===== src/rtl/fifo_nibble_packer.sv =====
// fifo_nibble_packer: read-side consumer for a 4-bit asynchronous FIFO.
// It pops one nibble at a time, packs NIBBLES nibbles into a word and
// hands finished words downstream over a valid/ready handshake.
// A flush request emits a partially filled word, zero-padded.
// Optional feature macro: NIBPACK_PARITY_EN (registered even parity on word_parity).
module fifo_nibble_packer #(
  parameter int NIBBLES = 2,
  parameter int RD_LAT  = 1
) (
  input  logic                   clk,
  input  logic                   rst,
  input  logic                   fifo_empty,
  output logic                   fifo_re,
  input  logic [3:0]             fifo_rdata,
  input  logic                   flush,
  output logic [4*NIBBLES-1:0]   word_data,
  output logic                   word_valid,
  input  logic                   word_ready,
  output logic                   word_partial,
  output logic                   word_parity,
  output logic [2:0]             fill
);

  typedef enum logic [2:0] {
    IDLE = 3'd0,
    POP  = 3'd1,
    WAIT = 3'd2,
    CAPT = 3'd3,
    OUT  = 3'd4
  } state_t;

  localparam logic [2:0] NIB_CNT   = 3'(NIBBLES);
  localparam logic [1:0] WAIT_LOAD = (RD_LAT > 1) ? 2'(RD_LAT - 2) : 2'd0;

  state_t               state_q;
  logic [1:0]           wait_q;
  logic [2:0]           fill_q;
  logic [2:0]           fill_inc;
  logic [4*NIBBLES-1:0] word_q;
  logic [4*NIBBLES-1:0] word_d;
  logic                 re_q;
  logic                 valid_q;
  logic                 partial_q;
  logic                 flush_take;
  logic                 capt_last;

  assign fill_inc   = fill_q + 3'd1;
  assign flush_take = (state_q == IDLE) && flush && (fill_q != 3'd0) && (fill_q < NIB_CNT);
  assign capt_last  = (state_q == CAPT) && (fill_inc == NIB_CNT);

  // The word as it will look once the returning nibble lands in slot fill.
  always_comb begin
    word_d = word_q;
    for (int i = 0; i < NIBBLES; i++) begin
      if (fill_q == 3'(i)) begin
        word_d[i*4 +: 4] = fifo_rdata;
      end
    end
  end

  // Main controller: one read in flight at a time, all outputs registered.
  always_ff @(posedge clk or posedge rst) begin
    if (rst) begin
      state_q   <= IDLE;
      wait_q    <= 2'd0;
      fill_q    <= 3'd0;
      word_q    <= '0;
      re_q      <= 1'b0;
      valid_q   <= 1'b0;
      partial_q <= 1'b0;
    end else begin
      re_q <= 1'b0;
      case (state_q)
        IDLE: begin
          if (flush_take) begin
            state_q   <= OUT;
            valid_q   <= 1'b1;
            partial_q <= 1'b1;
          end else if (!fifo_empty) begin
            state_q <= POP;
            re_q    <= 1'b1;
          end
        end
        POP: begin
          if (RD_LAT > 1) begin
            state_q <= WAIT;
            wait_q  <= WAIT_LOAD;
          end else begin
            state_q <= CAPT;
          end
        end
        WAIT: begin
          if (wait_q == 2'd0) begin
            state_q <= CAPT;
          end else begin
            wait_q <= wait_q - 2'd1;
          end
        end
        CAPT: begin
          word_q <= word_d;
          fill_q <= fill_inc;
          if (fill_inc == NIB_CNT) begin
            state_q   <= OUT;
            valid_q   <= 1'b1;
            partial_q <= 1'b0;
          end else begin
            state_q <= IDLE;
          end
        end
        OUT: begin
          if (word_ready) begin
            state_q   <= IDLE;
            valid_q   <= 1'b0;
            partial_q <= 1'b0;
            fill_q    <= 3'd0;
            word_q    <= '0;
          end
        end
        default: state_q <= IDLE;
      endcase
    end
  end

`ifdef NIBPACK_PARITY_EN
  logic parity_q;

  // Parity is loaded in the same edge that raises word_valid and cleared on accept.
  always_ff @(posedge clk or posedge rst) begin
    if (rst) begin
      parity_q <= 1'b0;
    end else if (capt_last) begin
      parity_q <= ^word_d;
    end else if (flush_take) begin
      parity_q <= ^word_q;
    end else if ((state_q == OUT) && word_ready) begin
      parity_q <= 1'b0;
    end
  end

  assign word_parity = parity_q;
`else
  assign word_parity = 1'b0;
`endif

  assign fifo_re      = re_q;
  assign word_data    = word_q;
  assign word_valid   = valid_q;
  assign word_partial = partial_q;
  assign fill         = fill_q;

endmodule


===== config.mk =====
export PLATFORM = asap7
export DESIGN_NAME = fifo_nibble_packer
export DESIGN_NICKNAME = d
export VERILOG_FILES = /design/src/rtl/fifo_nibble_packer.sv
export SDC_FILE = /design/constraint.sdc
export NUM_CORES = 1
export LEC_CHECK = 0
export BUFFER_PORTS_ARGS = -buffer_cell BUFx2_ASAP7_75t_R
export CAP_MARGIN = 20
export CORE_ASPECT_RATIO = 1.75
export CORE_UTILIZATION = 45
export CORNER = TC
export CTS_CLUSTER_DIAMETER = 40
export DETAILED_ROUTE_END_ITERATION = 6
export PLACE_DENSITY = 0.69
export SLEW_MARGIN = 20
export SYNTH_ARGS = -nofsm -noshare
export SYNTH_HDL_FRONTEND = slang
export SYNTH_SLANG_ARGS = --single-unit

===== constraint.sdc =====
# times in ps, capacitances in fF
create_clock -name clk -period 270 [get_ports clk]
set_input_delay 40.5 -clock clk [delete_from_list [all_inputs] [get_ports clk]]
set_output_delay 40.5 -clock clk [all_outputs]
set_load 10 [all_outputs]

==> metrics, run 1 <==
vias in the first global route=between 900 and 1000; Register-to-Register Path Depth=4; largest net degree at the start of global routing=20; count of cell types in the netlist=27; leakage=approximately 11 nW; Pint=around 0.23 mW; Die W=6.20 µm; Total GRT Usage=0.0566; Final WS setup=23.8 ps; Min Clock Period, post-route=~250 ps; Routed WL per cell=1.30 µm; global-route wire length before repair=around 400 µm; Setup CP Type=reg -> reg; final non-filler cell total=191; asr flop ratio synth=1.00; Primary FF master, synth=DFFASRHQNx1; I/O Buffers=22; total power=between 0.4 and 0.5 mW; clk buf depth=2; area grow syn2layout=27.6%; Fmax=4.06 GHz; Nets=roughly 150; Setup crit end=fill[0]$_DFFE_PP0P_; Placer Congestion=0.499; Worst R2R Start=state_q[1]$_DFFE_PP0P_; Hold Vio Cnt, Final=0; Synth top cells by count=DFFASRHQNx1 (19), INVx1 (18), AND3x1 (8), AO21x1 (8); register share of total power=0.318; HPWL Detailed=roughly 200 µm; via count=987; #FFs+latches synth=19; switching share of power=0.497; Post-DP Area=roughly 17 µm²; status=complete, no violations; fraction of layout cells with a size suffix above 1=0.309; Inst Count DP=about 190; Synth area leader=DFFASRHQNx1; mapped cell area=~14 µm²; clock share of power=0.086; top-count cell post-synth=DFFASRHQNx1; Logic pwr share=0.596; worst-margin pin slew=around 160 ps; H-Tree Depth=1; initial core utilization=0.477; drt pass-1 iters=3; crit share post-route=0.912; CP endpoint kind=register; register area share after synthesis=0.517; Yosys warning count=1; CTS tree=done; RSZ-0062 raised after global routing=no; Worst EP arrival=277 ps; Routed Wire Length=roughly 250 µm; core area=29.2 µm²; reg-to-reg setup timing slack=roughly 24 ps; DRC=0; Finished Cell Area=around 18 µm²; Fillers=around 170; FF-to-FF End=fill[0]$_DFFE_PP0P_; Post-CTS Hold Buffers=0; num rows=26; Post-DRT Antenna Nets=0; I/O pin cnt=24; die area=58.1 µm²; Startpoint Class=register; Resize count post-CTS=0; Worst Skew=between 3 and 4 ps; clock root cell=BUFx2; ANT cells=0; setup violators final=0; Die Y=about 9.4 µm; initial DRC count=11; Critical Path Source=state_q[1]$_DFFE_PP0P_; Clk pin slew, worst setup/hold paths=~32 ps; Placement Setup Slack=27.8 ps; fin. max-slew vios=0; MaxCap Viol Count=0; Synth Instances=between 90 and 100; power per cell area=roughly 26000 nW/µm²; Mean Syn Cell Area=about 0.14 µm²; post-DR vias/cell=between 5 and 6; slew margin rel.=0.503; Max IR drop VDD=roughly 6.9 mV; total CTS buffers=3; Setup Fix Bufs, Post-CTS=0; post-route setup TNS=0 ps; CP Data Required Time=301 ps; GRT overflow=0; Max FO, Critical Path=9; TritonCTS sink count=19; Worst Hold Class=in -> reg; largest cells by area after synthesis=DFFASRHQNx1 (52%), INVx1 (5.7%), AND3x1 (5.0%); share of the synthesized area in the top cell type=0.517; Clk Latency, worst-skew pair=46 ps; Net Sw Power=0.232 mW
-- kinds of logic (layout without fill, tap and decap cells) --
kind of cell              Yosys count  in the layout  share of synthesized area
and+or+nand+nor                    35             35                      0.236
buffers and inverters              23             46                     0.0921
DFF                                19             19                      0.517
AOI/OAI and AO/OA                  17             17                      0.126
other                               2             20                    0.00628
xor gates and xnor gates            2              2                     0.0230
-- routing by layer --
| metal | share of wire | vias up | routed length (µm) | track usage |
|---|---|---|---|---|
| M1 | - | 385 | - | - |
| M2 | 0.33 | 529 | 83 | 0.109 |
| M3 | 0.50 | 60 | 125 | 0.117 |
| M4 | 0.10 | 13 | 26 | 0.0209 |
| M5 | 0.052 | 0 | 13 | 0.0289 |
| M6 | 0 | 0 | 0 | 0 |
| M7 | 0 | - | 0 | 0 |
-- metrics by stage --
stage           util  hold slack, ps
6_report       0.609            12.6
5_1_grt        0.609            12.4
4_1_cts        0.609            12.6
3_5_place_dp   0.599            58.4
3_3_place_gp   0.599            57.2
2_1_floorplan      -            49.3
-- layout make-up --
| type | count | area [µm²] | area share |
|---|---|---|---|
| Timing Repair Buffer | 23 | 1.69 | 0.0952 |
| Sequential cell | 19 | 7.20 | 0.405 |
| Multi-Input combinational cell | 54 | 5.35 | 0.301 |
| Tie cell | 20 | 0.875 | 0.0492 |
| Clock buffer | 4 | 0.292 | 0.0164 |
| Tap cell | 52 | 1.52 | 0.0853 |
| Inverter | 19 | 0.846 | 0.0476 |
-- placed cells by master, fill, tap and decap left out --
cell type    instances
OA211x2              1
BUFx3                1
OR5x1                1
NAND2x1              2
TIEHIx1             19
AO21x1               8
AO22x1               1
NOR2x2               1
XOR2x2               1
AND4x2               1
NOR2x1               6
AO32x1               3
AO21x2               1
AND4x1               6
XNOR2x2              1
AND2x2               4
BUFx2               26
OAI22x1              1
INVx1               18
INVx2                1
OR3x1                3
AND3x2               1
DFFASRHQNx1         19
OR2x2                2
TIELOx1              1
AND3x1               8
OA21x2               2
-- flip-flops by register name, indices dropped and copies added (netlist names) --
name,cells
state_q,3
fill,3
wait_q,2
word_partial,1
word_valid,1
fifo_re,1
word_data,8
-- critical path, stage by stage (launching register included) --
cell and delay (ps):
DFFASRHQNx1 98, NAND2x1 50, OR3x1 38, AND3x1 27, OR2x2 18
-- how the worst min path moves through the flow --
stage,startpoint,cells past startpoint,slack [ps],endpoint
2_1_floorplan,fifo_rdata[2],1,49,word_data[2]$_DFFE_PP0P_
3_3_place_gp,word_partial$_DFFE_PP0P_,1,57,word_partial$_DFFE_PP0P_
3_5_place_dp,word_partial$_DFFE_PP0P_,1,58,word_partial$_DFFE_PP0P_
4_1_cts,fifo_rdata[2],2,13,word_data[2]$_DFFE_PP0P_
5_1_grt,fifo_rdata[2],2,12,word_data[2]$_DFFE_PP0P_
6_report,fifo_rdata[2],2,13,word_data[2]$_DFFE_PP0P_
-- power groups by stage --
stage	registers [mW]	logic [mW]	clock network (mW)
final	0.148	0.278	0.0399
after global placement	0.149	0.276	0
after global routing	0.150	0.288	0.0417
after CTS	0.148	0.278	0.0399
after floorplan	0.135	0.258	0
after detailed placement	0.151	0.278	0
No activity file was read; power rests on OpenSTA's default activity.
==> run 2, diff against run 1 <==
--- a/config.mk
+++ b/config.mk
@@ -5,7 +5,7 @@
 export SDC_FILE = /design/constraint.sdc
 export NUM_CORES = 1
 export LEC_CHECK = 0
-export BUFFER_PORTS_ARGS = -buffer_cell BUFx2_ASAP7_75t_R
+export BUFFER_PORTS_ARGS = -buffer_cell BUFx4_ASAP7_75t_R
 export CAP_MARGIN = 20
 export CORE_ASPECT_RATIO = 1.75
 export CORE_UTILIZATION = 45
==> metrics, run 2 (synthesis results as in run 1) <==
Buf/Inv on CP=0 (unchanged); clk buf depth=2 (unchanged); RSZ-0062 raised after global routing=no (unchanged); fin. max-slew vios=0 (unchanged); CTS tree=done (unchanged); Post-CTS Hold Buffers=0 (unchanged); Clk Latency, worst-skew pair=46 ps (about the same); Worst Skew=4.13 ps (was 3.80 ps); clock root cell=BUFx2 (unchanged); area grow syn2layout=32.3% (was 27.6%); Die W=6.20 µm (unchanged); TritonCTS sink count=19 (unchanged); setup violators final=0 (unchanged); initial DRC count=6 (was 11); Total GRT Usage=0.0605 (was 0.0566); CP top delay family=simple AND/OR/NAND/NOR gates (unchanged); Die Y=9.36 µm (unchanged); Setup Fix Bufs, Post-CTS=0 (unchanged); MaxCap Viol Count=0 (unchanged); I/O Buffers=22 (unchanged); H-Tree Depth=1 (unchanged); Worst EP arrival=277 ps (about the same); leakage=12.0 nW (was 10.7 nW); post-layout utilization of the core=0.631 (was 0.609); Max IR drop VDD=6.23 mV (was 6.86 mV); global-route wire length before repair=428 µm (was 404 µm); Worst Hold Class=in -> reg (unchanged); Max FO, Critical Path=9 (unchanged); Fmax=4.07 GHz (was 4.06 GHz); total CTS buffers=3 (unchanged); HPWL Detailed=213 µm (was 199 µm); CP endpoint kind=register (unchanged); power per cell area=26400 nW/µm² (was 26200 nW/µm²); num rows=26 (unchanged); DRC=0 (unchanged); initial core utilization=0.477 (unchanged); Hold Vio Cnt, Final=0 (unchanged); core area=29.2 µm² (unchanged); Placement Setup Slack=29.1 ps (was 27.8 ps); fraction of layout cells with a size suffix above 1=0.309 (unchanged); Worst path slowest cell=DFFASRHQNx1 (unchanged); I/O pin cnt=24 (unchanged); largest net degree at the start of global routing=20 (unchanged); die area=58.1 µm² (unchanged); via count=1000 (was 987); vias in the first global route=980 (was 957); GRT overflow=0 (unchanged); Post-DRT Antenna Nets=0 (unchanged); most frequent cells in the layout=BUFx4 (22), DFFASRHQNx1 (19), TIEHIx1 (19), INVx1 (18) (was BUFx2 (26), DFFASRHQNx1 (19), TIEHIx1 (19), INVx1 (18)); worst-path cell chain=NAND2x1, OR3x1, AND3x1, OR2x2 (unchanged); post-DR vias/cell=5.24 (was 5.17); slew margin rel.=0.501 (was 0.503); ANT cells=0 (unchanged); Setup CP Type=reg -> reg (unchanged); Clk pin slew, worst setup/hold paths=32 ps (about the same); Resize count post-CTS=0 (unchanged); max reg flops=8 (unchanged); commonest non-fill, non-tap cell in the layout=BUFx4 (was BUFx2); Startpoint Class=register (unchanged); post-route setup TNS=0 ps (unchanged); Placer Congestion=0.500 (was 0.499); status=complete, no violations (unchanged); Nets=149 (unchanged); Final WS setup=24.1 ps (was 23.8 ps); drt pass-1 iters=2 (was 3); CP Data Required Time=301 ps (about the same); Routed Wire Length=265 µm (was 248 µm); crit share post-route=0.911 (was 0.912); worst-margin pin slew=160 ps (was 159 ps); Routed WL per cell=1.39 µm (was 1.30 µm); Min Clock Period, post-route=246 ps (about the same); crit-path max cell delay=97 ps (was 98 ps)
run 2: cell types whose count changed in the layout (fill, tap and decap cells not counted):
cell	change
BUFx2	-22
BUFx4	+22
run 2: worst paths after layout:
check	from	end	slack (ps)	cells past startpoint
min in group asynchronous	rst	word_data[4]$_DFFE_PP0P_	36	2
hold / removal	fifo_rdata[2]	word_data[2]$_DFFE_PP0P_	19	2
setup reg to reg	state_q[1]$_DFFE_PP0P_	fill[0]$_DFFE_PP0P_	24	4
max in group asynchronous	rst	state_q[2]$_DFFE_PP0P_	205	2
hold reg to reg	word_partial$_DFFE_PP0P_	word_partial$_DFFE_PP0P_	59	1
setup / recovery	state_q[1]$_DFFE_PP0P_	fill[0]$_DFFE_PP0P_	24	4
run 2: power by group:
group,leakage (nW),switching (mW),internal (mW)
Sequential,3.06,0.0298,0.118
Combinational,8.66,0.179,0.118
Clock,0.273,0.0252,0.0151
Total,12.0,0.234,0.251
run 2: metrics by stage:
stage,cells,total power [mW],area (µm²),hold slack [ps]
2_1_floorplan,116,0.393,14.7,49.3
3_3_place_gp,187,0.446,18.1,61.1
3_5_place_dp,187,0.447,18.1,58.7
4_1_cts,191,0.487,18.4,19.0
5_1_grt,191,0.500,18.4,19.0
6_report,191,0.485,18.4,19.5
run 2: worst reg2reg max path, stage delays in order (launching register included):
cell	delay (ps)
DFFASRHQNx1	97
NAND2x1	50
OR3x1	37
AND3x1	28
OR2x2	19
run 2: cell type report:
cell class	instances	area, µm²
Sequential cell	19	7.20
Inverter	19	0.846
Clock buffer	4	0.292
Timing Repair Buffer	23	2.33
Tie cell	20	0.875
Tap cell	52	1.52
Multi-Input combinational cell	54	5.35
Fill cell	173	10.8
run 2: routing by layer:
metal,part of all wire,wire length (µm),track usage,up-vias
M6,0,0,0,0
M2,0.32,86,0.109,550
M4,0.091,24,0.0202,13
M1,-,-,-,385
M5,0.049,13,0.0289,0
M3,0.53,140,0.133,52
M7,0,0,0,-
==> run 3, diff against run 2 <==
--- a/config.mk
+++ b/config.mk
@@ -5,14 +5,13 @@
 export SDC_FILE = /design/constraint.sdc
 export NUM_CORES = 1
 export LEC_CHECK = 0
-export BUFFER_PORTS_ARGS = -buffer_cell BUFx4_ASAP7_75t_R
 export CAP_MARGIN = 20
-export CORE_ASPECT_RATIO = 1.75
 export CORE_UTILIZATION = 45
 export CORNER = TC
 export CTS_CLUSTER_DIAMETER = 40
 export DETAILED_ROUTE_END_ITERATION = 6
-export PLACE_DENSITY = 0.69
+export DONT_BUFFER_PORTS = 1
+export PLACE_DENSITY = 0.71
 export SLEW_MARGIN = 20
 export SYNTH_ARGS = -nofsm -noshare
 export SYNTH_HDL_FRONTEND = slang
==> metrics, run 3 (synthesis results as in run 1) <==
vias in the first global route=878 (was 980); Worst Skew=3.95 ps (was 4.13 ps); status=complete, no violations (unchanged); Clk pin slew, worst setup/hold paths=32 ps (about the same); num rows=20 (was 26); Fmax=4.03 GHz (was 4.07 GHz); core area=29.7 µm² (was 29.2 µm²); slew margin rel.=0.515 (was 0.501); post-route setup TNS=0 ps (unchanged); setup violators final=0 (unchanged); RSZ-0062 raised after global routing=no (unchanged); HPWL Detailed=197 µm (was 213 µm); initial DRC count=21 (was 6); initial core utilization=0.468 (was 0.477); GRT overflow=0 (unchanged); drt pass-1 iters=2 (unchanged); M4 Routed Length=16 µm (was 24 µm); largest net degree at the start of global routing=20 (unchanged); fin. max-slew vios=0 (unchanged); Max FO, Critical Path=9 (unchanged); most frequent cells in the layout=DFFASRHQNx1 (19), TIEHIx1 (19), INVx1 (18), AND3x1 (8), AO21x1 (8) (was BUFx4 (22), DFFASRHQNx1 (19), TIEHIx1 (19), INVx1 (18)); Die Y=7.56 µm (was 9.36 µm); Placement Setup Slack=28.9 ps (was 29.1 ps); Routed Wire Length=249 µm (was 265 µm); via count=948 (was 1000); Startpoint Class=register (unchanged); I/O pin cnt=24 (unchanged); TritonCTS sink count=19 (unchanged); die area=57.2 µm² (was 58.1 µm²); Nets=136 (was 149); worst-margin pin slew=155 ps (was 160 ps); DR WL M3=127 µm (was 140 µm); power per cell area=27900 nW/µm² (was 26400 nW/µm²); Post-DP Area=16.0 µm² (was 18.1 µm²); Setup CP Type=reg -> reg (unchanged); DRC=0 (unchanged); Hold Vio Cnt, Final=0 (unchanged); Clk Latency, worst-skew pair=46 ps (about the same); Resize count post-CTS=0 (unchanged); Total GRT Usage=0.0536 (was 0.0605); CP endpoint kind=register (unchanged); Final WS setup=22.1 ps (was 24.1 ps); area grow syn2layout=19.8% (was 32.3%); Max IR drop VDD=12.4 mV (was 6.23 mV); Critical Path Source=state_q[1]$_DFFE_PP0P_ (unchanged); H-Tree Depth=1 (unchanged); total CTS buffers=3 (unchanged); Routed WL per cell=1.50 µm (was 1.39 µm); Worst R2R Start=state_q[1]$_DFFE_PP0P_ (unchanged); MaxCap Viol Count=0 (unchanged); clock root cell=BUFx2 (unchanged); CTS tree=done (unchanged); leakage=10.0 nW (was 12.0 nW); crit share post-route=0.918 (was 0.911); M2 Routed Length=90 µm (was 86 µm); CP Data Required Time=301 ps (about the same); Worst EP arrival=279 ps (was 277 ps); clk buf depth=2 (unchanged); I/O Buffers=0 (was 22); Post-DRT Antenna Nets=0 (unchanged); ANT cells=0 (unchanged); fraction of layout cells with a size suffix above 1=0.238 (was 0.309); Worst Hold Class=in -> reg (unchanged); max reg flops=8 (unchanged); Finished Cell Area=16.7 µm² (was 18.4 µm²); worst hold start=fifo_empty (was fifo_rdata[2]); post-DR vias/cell=5.71 (was 5.24); global-route wire length before repair=392 µm (was 428 µm); Die W=7.56 µm (was 6.20 µm); Placer Congestion=0.493 (was 0.500); Min Clock Period, post-route=248 ps (was 246 ps)
==> run 3: timing repair <==
action | 4_1_cts | 5_1_grt
hold endpoints to repair | 4 | 0
hold buffers | 4 | 0
setup buffers | 0 | 0
==> run 3: metrics by stage <==
step | instances | power, mW | hold WS, ps | util
global placement | 158 | 0.411 | 49.6 | 0.537
CTS | 166 | 0.467 | 1.56 | 0.561
finish | 166 | 0.466 | 1.83 | 0.561
global route | 166 | 0.479 | 0.292 | 0.561
detailed placement | 158 | 0.414 | 49.6 | 0.537
floorplan | 116 | 0.393 | 49.3 | -
==> run 3: critical path, stage by stage, from the launching register on <==
cell         delay, ps
DFFASRHQNx1         97
NAND2x1             49
OR3x1               38
AND3x1              29
OR2x2               19
==> run 3: path summary, 6_finish.rpt <==
check / cells past startpoint / to / slack, ps
max in group asynchronous: 1 / state_q[0]$_DFFE_PP0P_ / 231
setup reg to reg: 4 / fill[0]$_DFFE_PP0P_ / 22
hold / removal: 2 / fifo_re$_DFF_PP0_ / 2
min in group asynchronous: 1 / wait_q[1]$_DFFE_PP0P_ / 8
hold reg to reg: 1 / word_partial$_DFFE_PP0P_ / 58
setup / recovery: 4 / fill[0]$_DFFE_PP0P_ / 22
==> run 3: cell type report <==
cell class / instances / area, µm²
Fill cell: 186 / 13.1
Sequential cell: 19 / 7.20
Multi-Input combinational cell: 54 / 5.35
Tap cell: 40 / 1.17
Tie cell: 20 / 0.875
Inverter: 19 / 0.846
Timing Repair Buffer: 10 / 0.816
Clock buffer: 4 / 0.423
==> run 3: where the power goes <==
part	switching (mW)	internal, mW
Clock	0.0256	0.0270
Combinational	0.175	0.0907
Sequential	0.0295	0.118
==> run 3: routing by layer <==
metal / GRT usage / up-vias / part of all wire
M7: 0 / - / 0
M6: 0 / 0 / 0
M5: 0.0298 / 0 / 0.060
M4: 0.0157 / 21 / 0.064
M3: 0.106 / 48 / 0.51
M2: 0.112 / 520 / 0.36
M1: - / 359 / -
